--- src/rtl/count_step_monitor_if.sv ---
// Signal bundle between a 4-bit counter/stimulus side and count_step_monitor.
// The master drives the observed count and controls; the slave returns pulses and status.
interface count_step_monitor_if #(
  parameter int WIDTH   = 4,
  parameter int TALLY_W = 8
);
  logic               enable;
  logic               clear;
  logic [WIDTH-1:0]   count_in;
  logic [WIDTH-1:0]   cmp_val;
  logic               wrap_pulse;
  logic               jump_pulse;
  logic               match_pulse;
  logic               stall_flag;
  logic [TALLY_W-1:0] wrap_count;
  logic [TALLY_W-1:0] jump_count;
  logic [WIDTH-1:0]   last_count;

  modport master (
    output enable, clear, count_in, cmp_val,
    input  wrap_pulse, jump_pulse, match_pulse, stall_flag,
    input  wrap_count, jump_count, last_count
  );

  modport slave (
    input  enable, clear, count_in, cmp_val,
    output wrap_pulse, jump_pulse, match_pulse, stall_flag,
    output wrap_count, jump_count, last_count
  );
endinterface

--- src/rtl/count_step_monitor.sv ---
// Passive observer of a binary up counter: classifies each sampled step as
// increment, wrap, jump or hold, tallies wraps/jumps and watches for stalls.
module count_step_monitor #(
  parameter int WIDTH       = 4,
  parameter int TALLY_W     = 8,
  parameter int STALL_LIMIT = 8
) (
  input logic                clk,
  input logic                rst,
  count_step_monitor_if.slave mon
);

  typedef enum logic [1:0] {IDLE, PRIME, TRACK, STALLED} state_t;

  localparam logic [WIDTH-1:0]   P_ONE   = WIDTH'(1);
  localparam logic [TALLY_W-1:0] T_ONE   = TALLY_W'(1);
  localparam logic [7:0]         S_LIMIT = 8'(STALL_LIMIT);

  state_t             r_state, w_state_nxt;
  logic [WIDTH-1:0]   r_prev, w_prev_nxt;
  logic [7:0]         r_stall_cnt, w_stall_cnt_nxt;
  logic               r_stall_flag, w_stall_flag_nxt;
  logic               r_wrap, w_wrap_nxt;
  logic               r_jump, w_jump_nxt;
  logic               r_match, w_match_nxt;
  logic [TALLY_W-1:0] r_wrap_cnt, w_wrap_cnt_nxt;
  logic [TALLY_W-1:0] r_jump_cnt, w_jump_cnt_nxt;

  logic w_hold, w_incr, w_wrap_step, w_jump_step;

  // Exactly one of the four step classes is true for any sample.
  assign w_hold      = (mon.count_in == r_prev);
  assign w_wrap_step = (r_prev == '1) && (mon.count_in == '0);
  assign w_incr      = (r_prev != '1) && (mon.count_in == r_prev + P_ONE);
  assign w_jump_step = !w_hold && !w_incr && !w_wrap_step;

  // NOTE: every next-value is defaulted first so no path through the case infers a latch.
  always_comb begin
    w_state_nxt      = r_state;
    w_prev_nxt       = r_prev;
    w_stall_cnt_nxt  = r_stall_cnt;
    w_stall_flag_nxt = r_stall_flag;
    w_wrap_nxt       = 1'b0;
    w_jump_nxt       = 1'b0;
    w_match_nxt      = 1'b0;
    w_wrap_cnt_nxt   = r_wrap_cnt;
    w_jump_cnt_nxt   = r_jump_cnt;

    case (r_state)
      IDLE: begin
        if (mon.enable) w_state_nxt = PRIME;
      end
      PRIME: begin
        // Fresh reference sample; stall history from an earlier session is dropped.
        w_prev_nxt       = mon.count_in;
        w_stall_cnt_nxt  = '0;
        w_stall_flag_nxt = 1'b0;
        w_state_nxt      = mon.enable ? TRACK : IDLE;
      end
      TRACK, STALLED: begin
        if (!mon.enable) begin
          w_state_nxt = IDLE;
        end else begin
          w_prev_nxt  = mon.count_in;
          w_match_nxt = (mon.count_in == mon.cmp_val) && !w_hold;
          if (w_hold) begin
            if (r_stall_cnt != S_LIMIT) w_stall_cnt_nxt = r_stall_cnt + 8'd1;
            if (w_stall_cnt_nxt == S_LIMIT) begin
              w_stall_flag_nxt = 1'b1;
              w_state_nxt      = STALLED;
            end
          end else begin
            w_stall_cnt_nxt  = '0;
            w_stall_flag_nxt = 1'b0;
            w_state_nxt      = TRACK;
            w_wrap_nxt       = w_wrap_step;
            w_jump_nxt       = w_jump_step;
            if (w_wrap_step && (r_wrap_cnt != '1)) w_wrap_cnt_nxt = r_wrap_cnt + T_ONE;
            if (w_jump_step && (r_jump_cnt != '1)) w_jump_cnt_nxt = r_jump_cnt + T_ONE;
          end
        end
      end
      default: w_state_nxt = IDLE;
    endcase

    // Clear wipes tallies and stall status but leaves pulses, prev and tracking intact.
    if (mon.clear) begin
      w_wrap_cnt_nxt   = '0;
      w_jump_cnt_nxt   = '0;
      w_stall_cnt_nxt  = '0;
      w_stall_flag_nxt = 1'b0;
      if (w_state_nxt == STALLED) w_state_nxt = TRACK;
    end
  end

  // NOTE: state registers use non-blocking assignments so every flop samples pre-edge values.
  always_ff @(posedge clk) begin
    if (rst) begin
      r_state      <= IDLE;
      r_prev       <= '0;
      r_stall_cnt  <= '0;
      r_stall_flag <= 1'b0;
      r_wrap       <= 1'b0;
      r_jump       <= 1'b0;
      r_match      <= 1'b0;
      r_wrap_cnt   <= '0;
      r_jump_cnt   <= '0;
    end else begin
      r_state      <= w_state_nxt;
      r_prev       <= w_prev_nxt;
      r_stall_cnt  <= w_stall_cnt_nxt;
      r_stall_flag <= w_stall_flag_nxt;
      r_wrap       <= w_wrap_nxt;
      r_jump       <= w_jump_nxt;
      r_match      <= w_match_nxt;
      r_wrap_cnt   <= w_wrap_cnt_nxt;
      r_jump_cnt   <= w_jump_cnt_nxt;
    end
  end

  assign mon.wrap_pulse  = r_wrap;
  assign mon.jump_pulse  = r_jump;
  assign mon.match_pulse = r_match;
  assign mon.stall_flag  = r_stall_flag;
  assign mon.wrap_count  = r_wrap_cnt;
  assign mon.jump_count  = r_jump_cnt;
  assign mon.last_count  = r_prev;

endmodule

--- src/flat_wrapper.sv ---
// flat-port wrapper written by rule: the top's interface ports become plain ports
module count_step_monitor_flat 
#(
  parameter int WIDTH       = 4,
  parameter int TALLY_W     = 8,
  parameter int STALL_LIMIT = 8
)
  (clk, rst, mon_enable, mon_clear, mon_count_in, mon_cmp_val, mon_wrap_pulse, mon_jump_pulse, mon_match_pulse, mon_stall_flag, mon_wrap_count, mon_jump_count, mon_last_count);
  count_step_monitor_if #(.WIDTH(WIDTH), .TALLY_W(TALLY_W)) mon_i ();
  input logic clk;
  input logic rst;
  input wire logic [$bits(mon_i.enable)-1:0] mon_enable;
  input wire logic [$bits(mon_i.clear)-1:0] mon_clear;
  input wire logic [$bits(mon_i.count_in)-1:0] mon_count_in;
  input wire logic [$bits(mon_i.cmp_val)-1:0] mon_cmp_val;
  output wire logic [$bits(mon_i.wrap_pulse)-1:0] mon_wrap_pulse;
  output wire logic [$bits(mon_i.jump_pulse)-1:0] mon_jump_pulse;
  output wire logic [$bits(mon_i.match_pulse)-1:0] mon_match_pulse;
  output wire logic [$bits(mon_i.stall_flag)-1:0] mon_stall_flag;
  output wire logic [$bits(mon_i.wrap_count)-1:0] mon_wrap_count;
  output wire logic [$bits(mon_i.jump_count)-1:0] mon_jump_count;
  output wire logic [$bits(mon_i.last_count)-1:0] mon_last_count;
  assign mon_i.enable = mon_enable;
  assign mon_i.clear = mon_clear;
  assign mon_i.count_in = mon_count_in;
  assign mon_i.cmp_val = mon_cmp_val;
  assign mon_wrap_pulse = mon_i.wrap_pulse;
  assign mon_jump_pulse = mon_i.jump_pulse;
  assign mon_match_pulse = mon_i.match_pulse;
  assign mon_stall_flag = mon_i.stall_flag;
  assign mon_wrap_count = mon_i.wrap_count;
  assign mon_jump_count = mon_i.jump_count;
  assign mon_last_count = mon_i.last_count;
  count_step_monitor #(.WIDTH(WIDTH), .TALLY_W(TALLY_W), .STALL_LIMIT(STALL_LIMIT)) u_core (.clk(clk), .rst(rst), .mon(mon_i));
endmodule
--- config.mk ---
export PLATFORM = asap7
export DESIGN_NAME = count_step_monitor_flat
export DESIGN_NICKNAME = d
export VERILOG_FILES = /design/src/rtl/count_step_monitor_if.sv /design/src/rtl/count_step_monitor.sv /design/src/flat_wrapper.sv
export SDC_FILE = /design/constraint.sdc
export NUM_CORES = 1
export LEC_CHECK = 0
export ABC_CLOCK_PERIOD_IN_PS = 310
export BUFFER_PORTS_ARGS = -buffer_cell BUFx2_ASAP7_75t_R
export CAP_MARGIN = 20
export CORE_ASPECT_RATIO = 0.8
export CORE_MARGIN = 2
export CORE_UTILIZATION = 40
export CORNER = TC
export DETAILED_ROUTE_END_ITERATION = 8
export GPL_ROUTABILITY_DRIVEN = 0
export SETUP_SLACK_MARGIN = 2.0
export SKIP_CTS_REPAIR_TIMING = 1
export SYNTH_ARGS = -nofsm -noshare
export SYNTH_HDL_FRONTEND = slang
export SYNTH_SLANG_ARGS = --single-unit
--- constraint.sdc ---
# times in ps, capacitances in fF
create_clock -name clk -period 310 [get_ports clk]
set_input_delay 15.5 -clock clk [delete_from_list [all_inputs] [get_ports clk]]
set_output_delay 15.5 -clock clk [all_outputs]
set_load 5 [all_outputs]
Word-level counts from Yosys, hierarchy flattened

Cells that the tools add are included.

Register bits after elaboration: 34
Input port bits: 12

Add/subtract/negate cells: 4
Equal/unequal tests: 15
Multiplexer cells: 21
Bitwise gates (word level): 3
Reduce and logical (&&, ||, !) cells: 21

Operators with widths:

| cell                  | number |
|---|---|
| $mux W8               | 6 |
| $add A8 B1 Y8 const B | 3 |
| $ne A8 B8 Y1 const B  | 2 |
| $pmux W8 S2           | 1 |
| $mux W2               | 7 |
| $eq A4 B4 Y1          | 3 |
| $eq A8 B4 Y1 const B  | 1 |
| $ne A8 B4 Y1 const B  | 1 |
| $pmux W4 S2           | 1 |
| $reduce_and A4 Y1     | 2 |
| $logic_and A1 B1 Y1   | 7 |
| $eq A2 B2 Y1 const B  | 3 |
| $pmux W2 S3           | 1 |
| $add A4 B1 Y4 const B | 1 |
| $eq A4 B4 Y1 const B  | 1 |
| $logic_not A4 Y1      | 1 |
| $mux W4               | 1 |
| $ne A4 B4 Y1 const B  | 1 |
| $reduce_or A2 Y1      | 2 |
| $reduce_or A4 Y1      | 1 |
| $logic_not A1 Y1      | 3 |
| $mux W1               | 3 |
| $ne A3 B3 Y1 const B  | 1 |
| $not A1 Y1            | 3 |
| 8 further kinds       | 8 |

Longest topological paths before layout

Gate-level depths: netlist of the first run.

Depth in word-level cells: 13
Gate-level depth with buffers: 7

Least setup slack after synthesis of the first run

No wires, ideal clock.

Path kind: register -> register
From: reg u_core.r_prev[0], in the netlist u_core.mon.last_count[0]
To: reg u_core.r_wrap_cnt[6], in the netlist u_core.mon.wrap_count[6]
Library setup time: 14.9 ps
Arrival: 280.5 ps
Data required time: 295.1 ps
Slack: 14.5 ps
Stages on the path, launching flop included: 7
Clock period less this slack: 295.5 ps
Path through: DFFHQNx1 OR4x1 OR2x2 OR5x1 OR3x1 XNOR2x1 AND2x4

Longest elaborated chain between the ends: 4
Elaborated cells between the ends (all ways): 6
Classes of those cells: eq/ne: 2; bitwise: 1; reduce/logical: 3

RTL lines:

| what                          | line                      | RTL |
|---|---|---|
| start, declared               | count_step_monitor.sv:20  | `logic [WIDTH-1:0] r_prev, w_prev_nxt;` |
| start signal, assigned        | count_step_monitor.sv:110 | `r_prev <= w_prev_nxt;` |
| $eq A4 B4 Y1                  | count_step_monitor.sv:33  | `assign w_wrap_step = (r_prev == '1) && (mon.count_in == '0);` |
| $logic_and A1 B1 Y1           | count_step_monitor.sv:33  |  |
| $logic_and A1 B1 Y1           | count_step_monitor.sv:78  | `if (w_wrap_step && (r_wrap_cnt != '1)) w_wrap_cnt_nxt = r_wrap_cnt + T_ONE;` |
| $reduce_and A4 Y1 (no line) * | n/a                       |  |
| end signal, assigned          | count_step_monitor.sv:116 | `r_wrap_cnt <= w_wrap_cnt_nxt;` |
| end, declared                 | count_step_monitor.sv:26  | `logic [TALLY_W-1:0] r_wrap_cnt, w_wrap_cnt_nxt;` |

Every way passes the cells marked *; elsewhere a longest branch is shown, timed or not.
A chain may end at the register's enable or synchronous reset.

Final worst setup path of the first run

From: reg u_core.r_prev[1], in the netlist u_core.mon.last_count[1]
To: reg u_core.r_jump_cnt[6], in the netlist u_core.mon.jump_count[6]

Longest elaborated chain between the ends: 8
Elaborated cells between the ends (all ways): 15
Classes of those cells: add/sub: 1; eq/ne: 4; bitwise: 1; reduce/logical: 9

RTL lines:

| what                              | line                      | RTL |
|---|---|---|
| $add A4 B1 Y4                     | count_step_monitor.sv:34  | `assign w_incr = (r_prev != '1) && (mon.count_in == r_prev + P_ONE);` |
| $eq A4 B4 Y1                      | count_step_monitor.sv:34  |  |
| $logic_and A1 B1 Y1               | count_step_monitor.sv:34  |  |
| $logic_not A1 Y1                  | count_step_monitor.sv:35  | `assign w_jump_step = !w_hold && !w_incr && !w_wrap_step;` |
| $logic_and A1 B1 Y1 (2 in series) | count_step_monitor.sv:35  |  |
| $logic_and A1 B1 Y1               | count_step_monitor.sv:79  | `if (w_jump_step && (r_jump_cnt != '1)) w_jump_cnt_nxt = r_jump_cnt + T_ONE;` |
| $reduce_and A4 Y1 (no line) *     | n/a                       |  |
| end signal, assigned              | count_step_monitor.sv:117 | `r_jump_cnt <= w_jump_cnt_nxt;` |
| end, declared                     | count_step_monitor.sv:27  | `logic [TALLY_W-1:0] r_jump_cnt, w_jump_cnt_nxt;` |

Marks and branches as above.

==> summary.txt, run 1 <==
Synth
  • Dominant cell type by area after synthesis: DFFHQNx1
  • Ys async rst share: 0%
  • Synth Register Bits: 34
  • Syn_nets: 230
  • Count leader, synth: INVx1
  • Unique masters post-synth: 29
  • Synth Flop Type: DFFHQNx1
  • Mapped cell area: about 27 um^2
  • Post-synth top area share: 37.2%
  • Synth Warn #: 1
  • Register area share after synthesis: 37.2%
  • Post-synth top cells: INVx1, DFFHQNx1, AND3x1, NAND2x1
  • Gate Count Post-Synth: 218
  • Area contributors post-synth: DFFHQNx1, INVx1, AND3x1
  • Avg Synthesized Cell Area: 0.122 um^2

STA
  • Final Hold Vio Count: 0
  • Unrepaired setup endpoints after global routing: false
  • Max-slew violation count: 0
  • Final Critical Period: 300 ps
  • Final setup vio count: 0
  • Peak Freq: 3340 MHz
  • Hold slack: about 6.5 ps
  • Slew @ Worst Pin: 121 ps
  • Clock skew: 4.69 ps
  • Relative slew margins: 62.2%
  • Setup TNS: 0 ps
  • Final critical-path share of the clock period: 96.7%

GRT
  • Largest net degree at the start of global routing: 15
  • Vias in the first global route: ~1700
  • Total congestion overflow: 0
  • First-pass GRT wire length: about 820 um
  • GRT Util Overall: 4.29%

Route
  • DR WL M3: between 200 and 250 um
  • Total routed wirelength: approximately 530 um
  • Wl on M2: 255 um
  • Detailed Routing Iterations Pass 1: 4
  • DRT iter0 DRCs: 67
  • M4 WL: 38 um
  • Post-route DRC: 0
  • Via Count: roughly 2000
  • Wire length per cell: 1.64 um
  • Antenna Nets Post-Route: 0
  • Via/cell ratio: 6.09

Min path
  • Min-Delay Path Class: input port to register
  • Min-delay src: mon_clear

Critical path
  • Req. time, crit path: 354 ps
  • Crit-path leading delay family: simple AND/OR/NAND/NOR gates
  • CP cell instances: XOR2x2 -> AND4x2 -> NOR2x1 -> AND4x1 -> NAND3x1 -> AND3x1
  • Crit path launch type: register
  • WS Path Type: register to register
  • Crit path to: u_core.mon.jump_count[6]$_SDFFE_PP0P_
  • Buf+Inv Stages, Crit Path: 0
  • Worst reg2reg startpoint: u_core.mon.last_count[1]$_SDFFE_PP0P_
  • Worst path arrival time: 343 ps
  • Crit-path slowest cell: DFFHQNx1
  • CP Max Fanout: 8
  • R2R depth: 6
  • R2R Path End: u_core.mon.jump_count[6]$_SDFFE_PP0P_
  • Critical Path Source: u_core.mon.last_count[1]$_SDFFE_PP0P_
  • Reg-to-reg setup timing slack: 10 ps
  • Cell depth of the worst setup path: 6
  • CP peak stage delay: 70 ps
  • Worst setup EP type: register

Clock tree
  • Clock slew seen by the registers of the worst setup and hold paths: 39 ps
  • Skew-Pair Late Insertion Delay: 54 ps
  • CTS tree: done
  • Max clock buf depth: 2
  • Clock sink count: 34
  • Number of CTS-inserted buffers: 5
  • Htree depth: 2
  • CTS Root Buffer Type: BUFx2

Die
  • DIE WIDTH: roughly 13 um
  • Initial Util: 41.9%
  • Die area: between 100 and 150 um^2
  • Die H: ~11 um
  • Area of the core: about 64 um^2
  • Cell Rows: 26
  • Ports: 36

Pwr
  • Sequential power share: 44.5%
  • PD cells: 9100 mW/mm^2
  • Sw frac: 23.5%
  • Int Pwr: 0.000228 W
  • Clock power share: 44.2%
  • Peak supply drop: 3540 uV
  • Net switching power: ~0.00007 W
  • Comb pwr share: 11.2%
  • P_leak: around 31 nW

Final layout
  • Final antenna diode count: 0
  • Proportion of layout cells with a drive suffix above 1: 36.3%
  • Area growth syn-to-layout: 23.0%
  • Core Util, Final: 51.5%
  • Fin cells: 322
  • Nets: 281

Flow run
  • # Max-Cap Violations: 0

Place
  • Port Buffers: 35
  • Post-DP HPWL: 413 um
  • Placed Instances: 307

Status
  • Status: complete, no violations
[power by group through the flow]
| stage | Combinational (W) | Clock (W) | Sequential [W] |
|---|---|---|---|
| finish | 0.0000336 | 0.000132 | 0.000133 |
| global route | 0.0000353 | 0.000138 | 0.000133 |
| CTS | 0.0000323 | 0.000133 | 0.000133 |
| detailed placement | 0.0000322 | 0 | 0.000139 |
| global placement | 0.0000323 | 0 | 0.000139 |
| floorplan | 0.0000235 | 0 | 0.000139 |
[metal layers]
metal,track usage (%),vias to the layer above,part of all wire [%]
M1,-,839,-
M2,10.9,1003,48
M3,6.90,97,40
M4,1.68,22,7.2
M5,1.44,0,4.2
M6,0,0,0
M7,0,-,0
[cells in the final DEF, fill, tap and decap left out, drive strengths merged, types with 2 or more instances in the layout]
| cell | instances |
|---|---|
| OA211 | 6 |
| AOI21 | 5 |
| AND5 | 3 |
| DFFHQN | 34 |
| XNOR2 | 8 |
| INV | 39 |
| AND4 | 7 |
| AO21 | 11 |
| OAI21 | 9 |
| OR2 | 7 |
| AND3 | 17 |
| OR5 | 2 |
| NAND2 | 14 |
| OA21 | 5 |
| XOR2 | 4 |
| OR4 | 7 |
| AND2 | 12 |
| BUF | 54 |
| OR3 | 11 |
| NOR2 | 9 |
[how the worst min path moves through the flow]
stage,depth (start not counted),slack (ps),endpoint
3_5_place_dp,3,50,u_core.mon.wrap_pulse$_SDFF_PP0_
4_1_cts,3,-16,u_core.mon.wrap_pulse$_SDFF_PP0_
3_3_place_gp,3,50,u_core.mon.wrap_pulse$_SDFF_PP0_
2_1_floorplan,2,23,u_core.mon.wrap_pulse$_SDFF_PP0_
6_report,4,6,u_core.mon.jump_count[7]$_SDFFE_PP0P_
5_1_grt,4,5,u_core.mon.jump_count[7]$_SDFFE_PP0P_
[stage by stage]
stage / setup slack [ps] / cell area, um^2 / power (W)
floorplan: 14.5 / 26.7 / 0.000162
global placement: 14.4 / 31.0 / 0.000171
detailed placement: 8.86 / 31.0 / 0.000171
CTS: 8.97 / 32.3 / 0.000298
global route: 4.39 / 32.8 / 0.000306
finish: 10.3 / 32.8 / 0.000298
[area by class of cell]
cell class	count	area (um^2)
tap	52	1.52
multi-input combinational	143	14.9
clock inverter	1	0.0729
fill	341	30.9
sequential	34	9.91
inverter	38	1.66
timing repair buffer	47	3.51
clock buffer	7	1.24
[logic make-up (layout without fill, tap and decap cells)]
group / Yosys count / in the layout / synth area share, %
AND/OR/NAND/NOR: 91 / 91 / 32.0
buffers and inverters: 41 / 93 / 7.05
XOR/XNOR: 12 / 12 / 7.27
AO/OA/AOI/OAI: 40 / 40 / 16.5
flip-flops: 34 / 34 / 37.2
[state kept, by name, indices dropped and copies added (netlist names)]
name and flops:
u_core.mon.stall_flag 1, u_core.mon.match_pulse 1, u_core.r_state 2, u_core.r_stall_cnt 8
u_core.mon.jump_count 8, u_core.mon.last_count 4, u_core.mon.wrap_pulse 1, u_core.mon.wrap_count 8
u_core.mon.jump_pulse 1
[worst register-to-register path: stages (launching register included)]
cell and delay (ps):
DFFHQNx1 70, XOR2x2 46, AND4x2 48, NOR2x1 34, AND4x1 37, NAND3x1 25, AND3x1 30
Note: power is estimated with default switching activity, not from simulation.
==> run 2: changes to the inputs <==
ABC_CLOCK_PERIOD_IN_PS = not set   (was 310)
CTS_BUF_LIST = BUFx2_ASAP7_75t_R BUFx4_ASAP7_75t_R BUFx8_ASAP7_75t_R   (was not set)
clock period = 300 ps   (was 310 ps; I/O delays follow)
==> run 2 against run 1 <==
Compared with the run above:
- combinational power increased by 6.3%
- largest power group unchanged
- flip-flop and latch count unchanged
- die area unchanged
- worst hold slack got worse by 2.8 ps
- register-to-register slack got worse by 3 ps
- utilization hardly changed
- critical endpoint is now u_core.mon.wrap_count[4]$_SDFFE_PP0P_
- routed wire length up 1.9%
- global-route usage is 0.11 points higher
- highest routed layer unchanged
- final area is essentially flat
- fmax rose by 2.3%
- critical path depth unchanged
==> summary.txt, run 2 (synthesis results as in run 1) <==
Status
  • Status: complete, no violations (unchanged)

STA
  • Final critical-path share of the clock period: 97.7% (was 96.7%)
  • Final Critical Period: 293 ps (was 300 ps)
  • Unrepaired setup endpoints after global routing: true (was false)
  • Setup TNS: 0 ps (unchanged)
  • Relative slew margins: 75.9% (was 62.2%)
  • Final Hold Vio Count: 0 (unchanged)
  • Max-slew violation count: 0 (unchanged)
  • Final setup vio count: 0 (unchanged)
  • Slew @ Worst Pin: 77.3 ps (was 121 ps)
  • Peak Freq: 3410 MHz (was 3340 MHz)
  • Clock skew: 5.74 ps (was 4.69 ps)

Route
  • Via/cell ratio: 6.14 (was 6.09)
  • DRT iter0 DRCs: 73 (was 67)
  • Detailed Routing Iterations Pass 1: 4 (unchanged)
  • Total routed wirelength: 538 um (was 528 um)
  • DR WL M3: 218 um (was 212 um)
  • Via Count: 2015 (was 1961)
  • Wire length per cell: 1.64 um (about the same)
  • Antenna Nets Post-Route: 0 (unchanged)
  • Post-route DRC: 0 (unchanged)
  • Wl on M2: 262 um (was 255 um)
  • M4 WL: 37 um (was 38 um)

Die
  • Initial Util: 41.9% (unchanged)
  • Die H: 11.3 um (unchanged)
  • Die area: 148 um^2 (unchanged)
  • Ports: 36 (unchanged)
  • DIE WIDTH: 13.1 um (unchanged)
  • Area of the core: 63.7 um^2 (unchanged)
  • Cell Rows: 26 (unchanged)

Clock tree
  • Htree depth: 2 (unchanged)
  • Number of CTS-inserted buffers: 5 (unchanged)
  • CTS tree: done (unchanged)
  • Max clock buf depth: 2 (unchanged)
  • Clock sink count: 34 (unchanged)
  • Skew-Pair Late Insertion Delay: 52 ps (was 54 ps)
  • CTS Root Buffer Type: BUFx2 (unchanged)
  • Clock slew seen by the registers of the worst setup and hold paths: 29 ps (was 39 ps)

Critical path
  • Critical Path Source: u_core.mon.last_count[0]$_SDFFE_PP0P_ (was u_core.mon.last_count[1]$_SDFFE_PP0P_)
  • Crit path launch type: register (unchanged)
  • Worst reg2reg startpoint: u_core.mon.last_count[0]$_SDFFE_PP0P_ (was u_core.mon.last_count[1]$_SDFFE_PP0P_)
  • CP Max Fanout: 5 (was 8)
  • Req. time, crit path: 341 ps (was 354 ps)
  • CP cell instances: OR4x1 -> OR2x2 -> OR5x1 -> BUFx3 -> XNOR2x2 -> AND2x2 (was XOR2x2 -> AND4x2 -> NOR2x1 -> AND4x1 -> NAND3x1 -> AND3x1)
  • Reg-to-reg setup timing slack: 7 ps (was 10 ps)
  • Crit-path slowest cell: DFFHQNx1 (unchanged)
  • Worst setup EP type: register (unchanged)
  • R2R Path End: u_core.mon.wrap_count[4]$_SDFFE_PP0P_ (was u_core.mon.jump_count[6]$_SDFFE_PP0P_)
  • R2R depth: 6 (unchanged)
  • WS Path Type: register to register (unchanged)
  • CP peak stage delay: 69 ps (was 70 ps)
  • Crit path to: u_core.mon.wrap_count[4]$_SDFFE_PP0P_ (was u_core.mon.jump_count[6]$_SDFFE_PP0P_)
  • Worst path arrival time: 334 ps (was 343 ps)

Pwr
  • P_leak: 31.8 nW (was 31.2 nW)
  • PD cells: 7630 mW/mm^2 (was 9100 mW/mm^2)
  • Peak supply drop: 1960 uV (was 3540 uV)
  • Tot Pwr: 0.000250 W (was 0.000298 W)

Final layout
  • Area growth syn-to-layout: 22.9% (was 23.0%)
  • Proportion of layout cells with a drive suffix above 1: 37.7% (was 36.3%)
  • Nets: 287 (was 281)
  • Final antenna diode count: 0 (unchanged)
  • Finished layout cell area: 32.8 um^2 (about the same)
  • Core Util, Final: 51.5% (about the same)
  • Commonest cells after routing, fill and taps aside: BUFx2, INVx1, DFFHQNx1 (unchanged)
  • Most common cell after layout, fill and taps aside: BUFx2 (unchanged)

Place
  • Port Buffers: 35 (unchanged)
  • Post-placement cell area: 31.2 um^2 (was 31.0 um^2)
  • Post-DP HPWL: 419 um (was 413 um)

GRT
  • GRT Util Overall: 4.40% (was 4.29%)
  • Largest net degree at the start of global routing: 15 (unchanged)
  • Vias in the first global route: 1809 (was 1721)
  • First-pass GRT wire length: 851 um (was 821 um)
  • Total congestion overflow: 0 (unchanged)

Flow run
  • # Max-Cap Violations: 0 (unchanged)

Min path
  • Min-Delay Path Class: input port to register (unchanged)
-- run 2: cell count changes in the layout (fill, tap and decap cells not counted) --
cell,delta
BUFx24,-2
BUFx8,+1
BUFx6f,+1
BUFx3,+8
INVx3,-1
BUFx2,-2
INVx2,+1
-- run 2: metal layers --
metal / track usage (%) / share of wire [%]
M2: 10.8 / 49
M3: 7.42 / 41
M4: 1.73 / 6.9
M5: 1.46 / 3.5
M6: 0 / 0
M7: 0 / 0
-- run 2: worst max-delay path, delay by kind of cell (launching register included) --
family	cells	cell delay, ps
simple gates	4	160
flops	1	69
xor+xnor	1	28
buf+inv	1	25
-- run 2: layout make-up --
| class | instances | area (um^2) |
|---|---|---|
| Clock inverter | 1 | 0.0583 |
| Fill cell | 353 | 30.9 |
| Sequential cell | 34 | 9.91 |
| Inverter | 38 | 1.66 |
| Tap cell | 52 | 1.52 |
| Timing Repair Buffer | 53 | 4.14 |
| Clock buffer | 7 | 0.612 |
| Multi-Input combinational cell | 143 | 14.9 |
-- run 2: worst min path at each step --
stage,startpoint,to,slack (ps),depth (start not counted)
finish,rst,u_core.mon.wrap_pulse$_SDFF_PP0_,4,4
floorplan,rst,u_core.mon.wrap_pulse$_SDFF_PP0_,22,2
global placement,rst,u_core.mon.wrap_pulse$_SDFF_PP0_,47,3
global route,mon_cmp_val[0],u_core.mon.match_pulse$_SDFF_PP0_,1,3
detailed placement,rst,u_core.mon.wrap_pulse$_SDFF_PP0_,47,3
CTS,rst,u_core.mon.wrap_pulse$_SDFF_PP0_,-14,3
-- run 2: metrics by stage --
stage                     setup WS [ps]  hold WS, ps  cells
after floorplan                    4.54         22.1    218
after global placement             7.22         47.1    310
after detailed placement           2.11         46.7    310
after CTS                        0.0392        -13.5    318
after global routing             -0.176        0.991    328
final                              6.96         3.65    328
-- run 2: report_power, final --
part	switching (W)	total, W	internal, W
Clock	0.0000444	0.0000765	0.0000322
Sequential	0.00000222	0.000138	0.000135
Combinational	0.0000185	0.0000357	0.0000173
==> run 3: changes to the inputs <==
CORE_UTILIZATION = 45   (was 40)
PLACE_DENSITY_LB_ADDON = 0.2   (was not set)
==> run 3 against run 2 <==
Compared with the run above:
- power about the same
- cell count decreased by 1.2%
- routed wire length shrank 1.3%
- count of clock-buffer cells in the layout unchanged
- clock power shrank 0.7%
- sequential share of layout area up 0.11 points
- final area shrank 0.36%
- critical path depth is the same
- combinational power is 2% higher
==> summary.txt, run 3 (synthesis results as in run 1) <==
STA
  • PnR worst setup slack: 4.24 ps (was 6.96 ps)
  • Final setup vio count: 0 (unchanged)
  • Final critical-path share of the clock period: 98.6% (was 97.7%)
  • Final Hold Vio Count: 0 (unchanged)
  • Peak Freq: 3380 MHz (was 3410 MHz)
  • Relative slew margins: 78.6% (was 75.9%)
  • Unrepaired setup endpoints after global routing: true (unchanged)
  • Final Critical Period: 296 ps (was 293 ps)
  • Clock skew: 4.73 ps (was 5.74 ps)
  • Slew @ Worst Pin: 68.4 ps (was 77.3 ps)
  • Max-slew violation count: 0 (unchanged)

Place
  • Setup slack at placement: 1.95 ps (was 2.11 ps)
  • Post-DP HPWL: 420 um (was 419 um)
  • Port Buffers: 35 (unchanged)
  • Post-placement cell area: 31.2 um^2 (about the same)

Pwr
  • Int Pwr: 0.000185 W (about the same)
  • PD cells: 7660 mW/mm^2 (was 7630 mW/mm^2)
  • P_leak: 31.7 nW (was 31.8 nW)
  • Clock power share: 30.4% (was 30.6%)
  • Comb pwr share: 14.6% (was 14.3%)
  • Sw frac: 25.9% (was 26.0%)
  • Peak supply drop: 1810 uV (was 1960 uV)
  • Net switching power: 0.0000648 W (was 0.0000651 W)
  • Tot Pwr: 0.000250 W (about the same)
  • Sequential power share: 55.0% (was 55.1%)

Final layout
  • Finished layout cell area: 32.7 um^2 (was 32.8 um^2)
  • Proportion of layout cells with a drive suffix above 1: 37.7% (unchanged)
  • Final antenna diode count: 0 (unchanged)
  • Area growth syn-to-layout: 22.5% (was 22.9%)
  • Most common cell after layout, fill and taps aside: BUFx2 (unchanged)
  • Commonest cells after routing, fill and taps aside: BUFx2, INVx1, DFFHQNx1 (unchanged)
  • Core Util, Final: 59.1% (was 51.5%)
  • Nets: 287 (unchanged)

Route
  • Via/cell ratio: 6.29 (was 6.14)
  • Post-route DRC: 0 (unchanged)
  • Antenna Nets Post-Route: 0 (unchanged)
  • Wire length per cell: 1.64 um (about the same)
  • DRT iter0 DRCs: 46 (was 73)
  • Via Count: 2037 (was 2015)
  • Total routed wirelength: 531 um (was 538 um)
  • Detailed Routing Iterations Pass 1: 2 (was 4)

GRT
  • GRT Util Overall: 4.67% (was 4.40%)
  • First-pass GRT wire length: 852 um (was 851 um)
  • Vias in the first global route: 1824 (was 1809)
  • Largest net degree at the start of global routing: 20 (was 15)
  • Total congestion overflow: 0 (unchanged)

Die
  • Ports: 36 (unchanged)
  • Cell Rows: 24 (was 26)
  • Die area: 137 um^2 (was 148 um^2)
  • Die H: 10.9 um (was 11.3 um)
  • Initial Util: 48.2% (was 41.9%)
  • DIE WIDTH: 12.6 um (was 13.1 um)
  • Area of the core: 55.3 um^2 (was 63.7 um^2)

Critical path
  • Worst setup EP type: register (unchanged)
  • Worst path arrival time: 337 ps (was 334 ps)
  • WS Path Type: register to register (unchanged)
  • Req. time, crit path: 341 ps (about the same)
  • CP Max Fanout: 5 (unchanged)
  • Reg-to-reg setup timing slack: 4 ps (was 7 ps)
  • R2R depth: 6 (unchanged)
  • Crit path launch type: register (unchanged)

Clock tree
  • Number of CTS-inserted buffers: 5 (unchanged)
  • CTS Root Buffer Type: BUFx2 (unchanged)
  • Clock slew seen by the registers of the worst setup and hold paths: 30 ps (was 29 ps)
  • CTS tree: done (unchanged)
  • Max clock buf depth: 2 (unchanged)
  • Skew-Pair Late Insertion Delay: 52 ps (about the same)
  • Clock sink count: 34 (unchanged)
  • Htree depth: 2 (unchanged)

Flow run
  • # Max-Cap Violations: 0 (unchanged)

Status
  • Status: complete, no violations (unchanged)

Min path
  • Hold Path Cell Cnt: 4 (unchanged)
  • Min-Delay Path Class: input port to register (unchanged)
==> run 3: cell counts in the layout (fill, tap and decap cells not counted) <==
Identical to the previous run, type by type.
==> run 3: worst max-delay path: stages (launching register included) <==
cell	delay, ps
DFFHQNx1	70
OR4x1	50
OR2x2	32
OR5x1	59
OR3x1	38
XNOR2x1	15
AND2x4	20
==> run 3: metrics by stage <==
| step | hold slack, ps | instances | setup TNS, ps |
|---|---|---|---|
| 2_1_floorplan | 22.1 | 218 | 0 |
| 3_3_place_gp | 47.4 | 307 | 0 |
| 3_5_place_dp | 47.8 | 307 | 0 |
| 4_1_cts | -12.9 | 315 | -0.648 |
| 5_1_grt | 1.62 | 324 | -0.731 |
| 6_report | 3.59 | 324 | 0 |
==> run 3: final timing paths <==
kind | end | from
worst max-delay path | u_core.mon.wrap_count[6]$_SDFFE_PP0P_ | u_core.mon.last_count[2]$_SDFFE_PP0P_
worst min-delay path | u_core.mon.wrap_pulse$_SDFF_PP0_ | rst
worst max register to register | u_core.mon.wrap_count[6]$_SDFFE_PP0P_ | u_core.mon.last_count[2]$_SDFFE_PP0P_
worst min register to register | u_core.mon.wrap_count[3]$_SDFFE_PP0P_ | u_core.mon.wrap_count[3]$_SDFFE_PP0P_
==> run 3: final cells by class <==
| class | instances | area (um^2) |
|---|---|---|
| Clock buffer | 7 | 0.612 |
| Clock inverter | 1 | 0.0583 |
| Fill cell | 330 | 22.6 |
| Inverter | 38 | 1.66 |
| Multi-Input combinational cell | 143 | 14.9 |
| Sequential cell | 34 | 9.91 |
| Tap cell | 48 | 1.40 |
| Timing Repair Buffer | 53 | 4.14 |
==> run 3: routing by layer <==
metal / wire length, um / GRT usage (%) / share of wire [%]
M7: 0 / 0 / 0
M6: 0 / 0 / 0
M5: 14 / 1.23 / 2.6
M4: 48 / 2.10 / 9.0
M3: 222 / 7.80 / 42
M2: 245 / 11.7 / 46
==> run 3: power by group through the flow <==
stage          logic [W]  clock network (W)  registers (W)
4_1_cts        0.0000337          0.0000777       0.000138
6_report       0.0000364          0.0000760       0.000138
3_3_place_gp   0.0000335                  0       0.000144
2_1_floorplan  0.0000243                  0       0.000144
5_1_grt        0.0000381          0.0000821       0.000138
3_5_place_dp   0.0000336                  0       0.000144
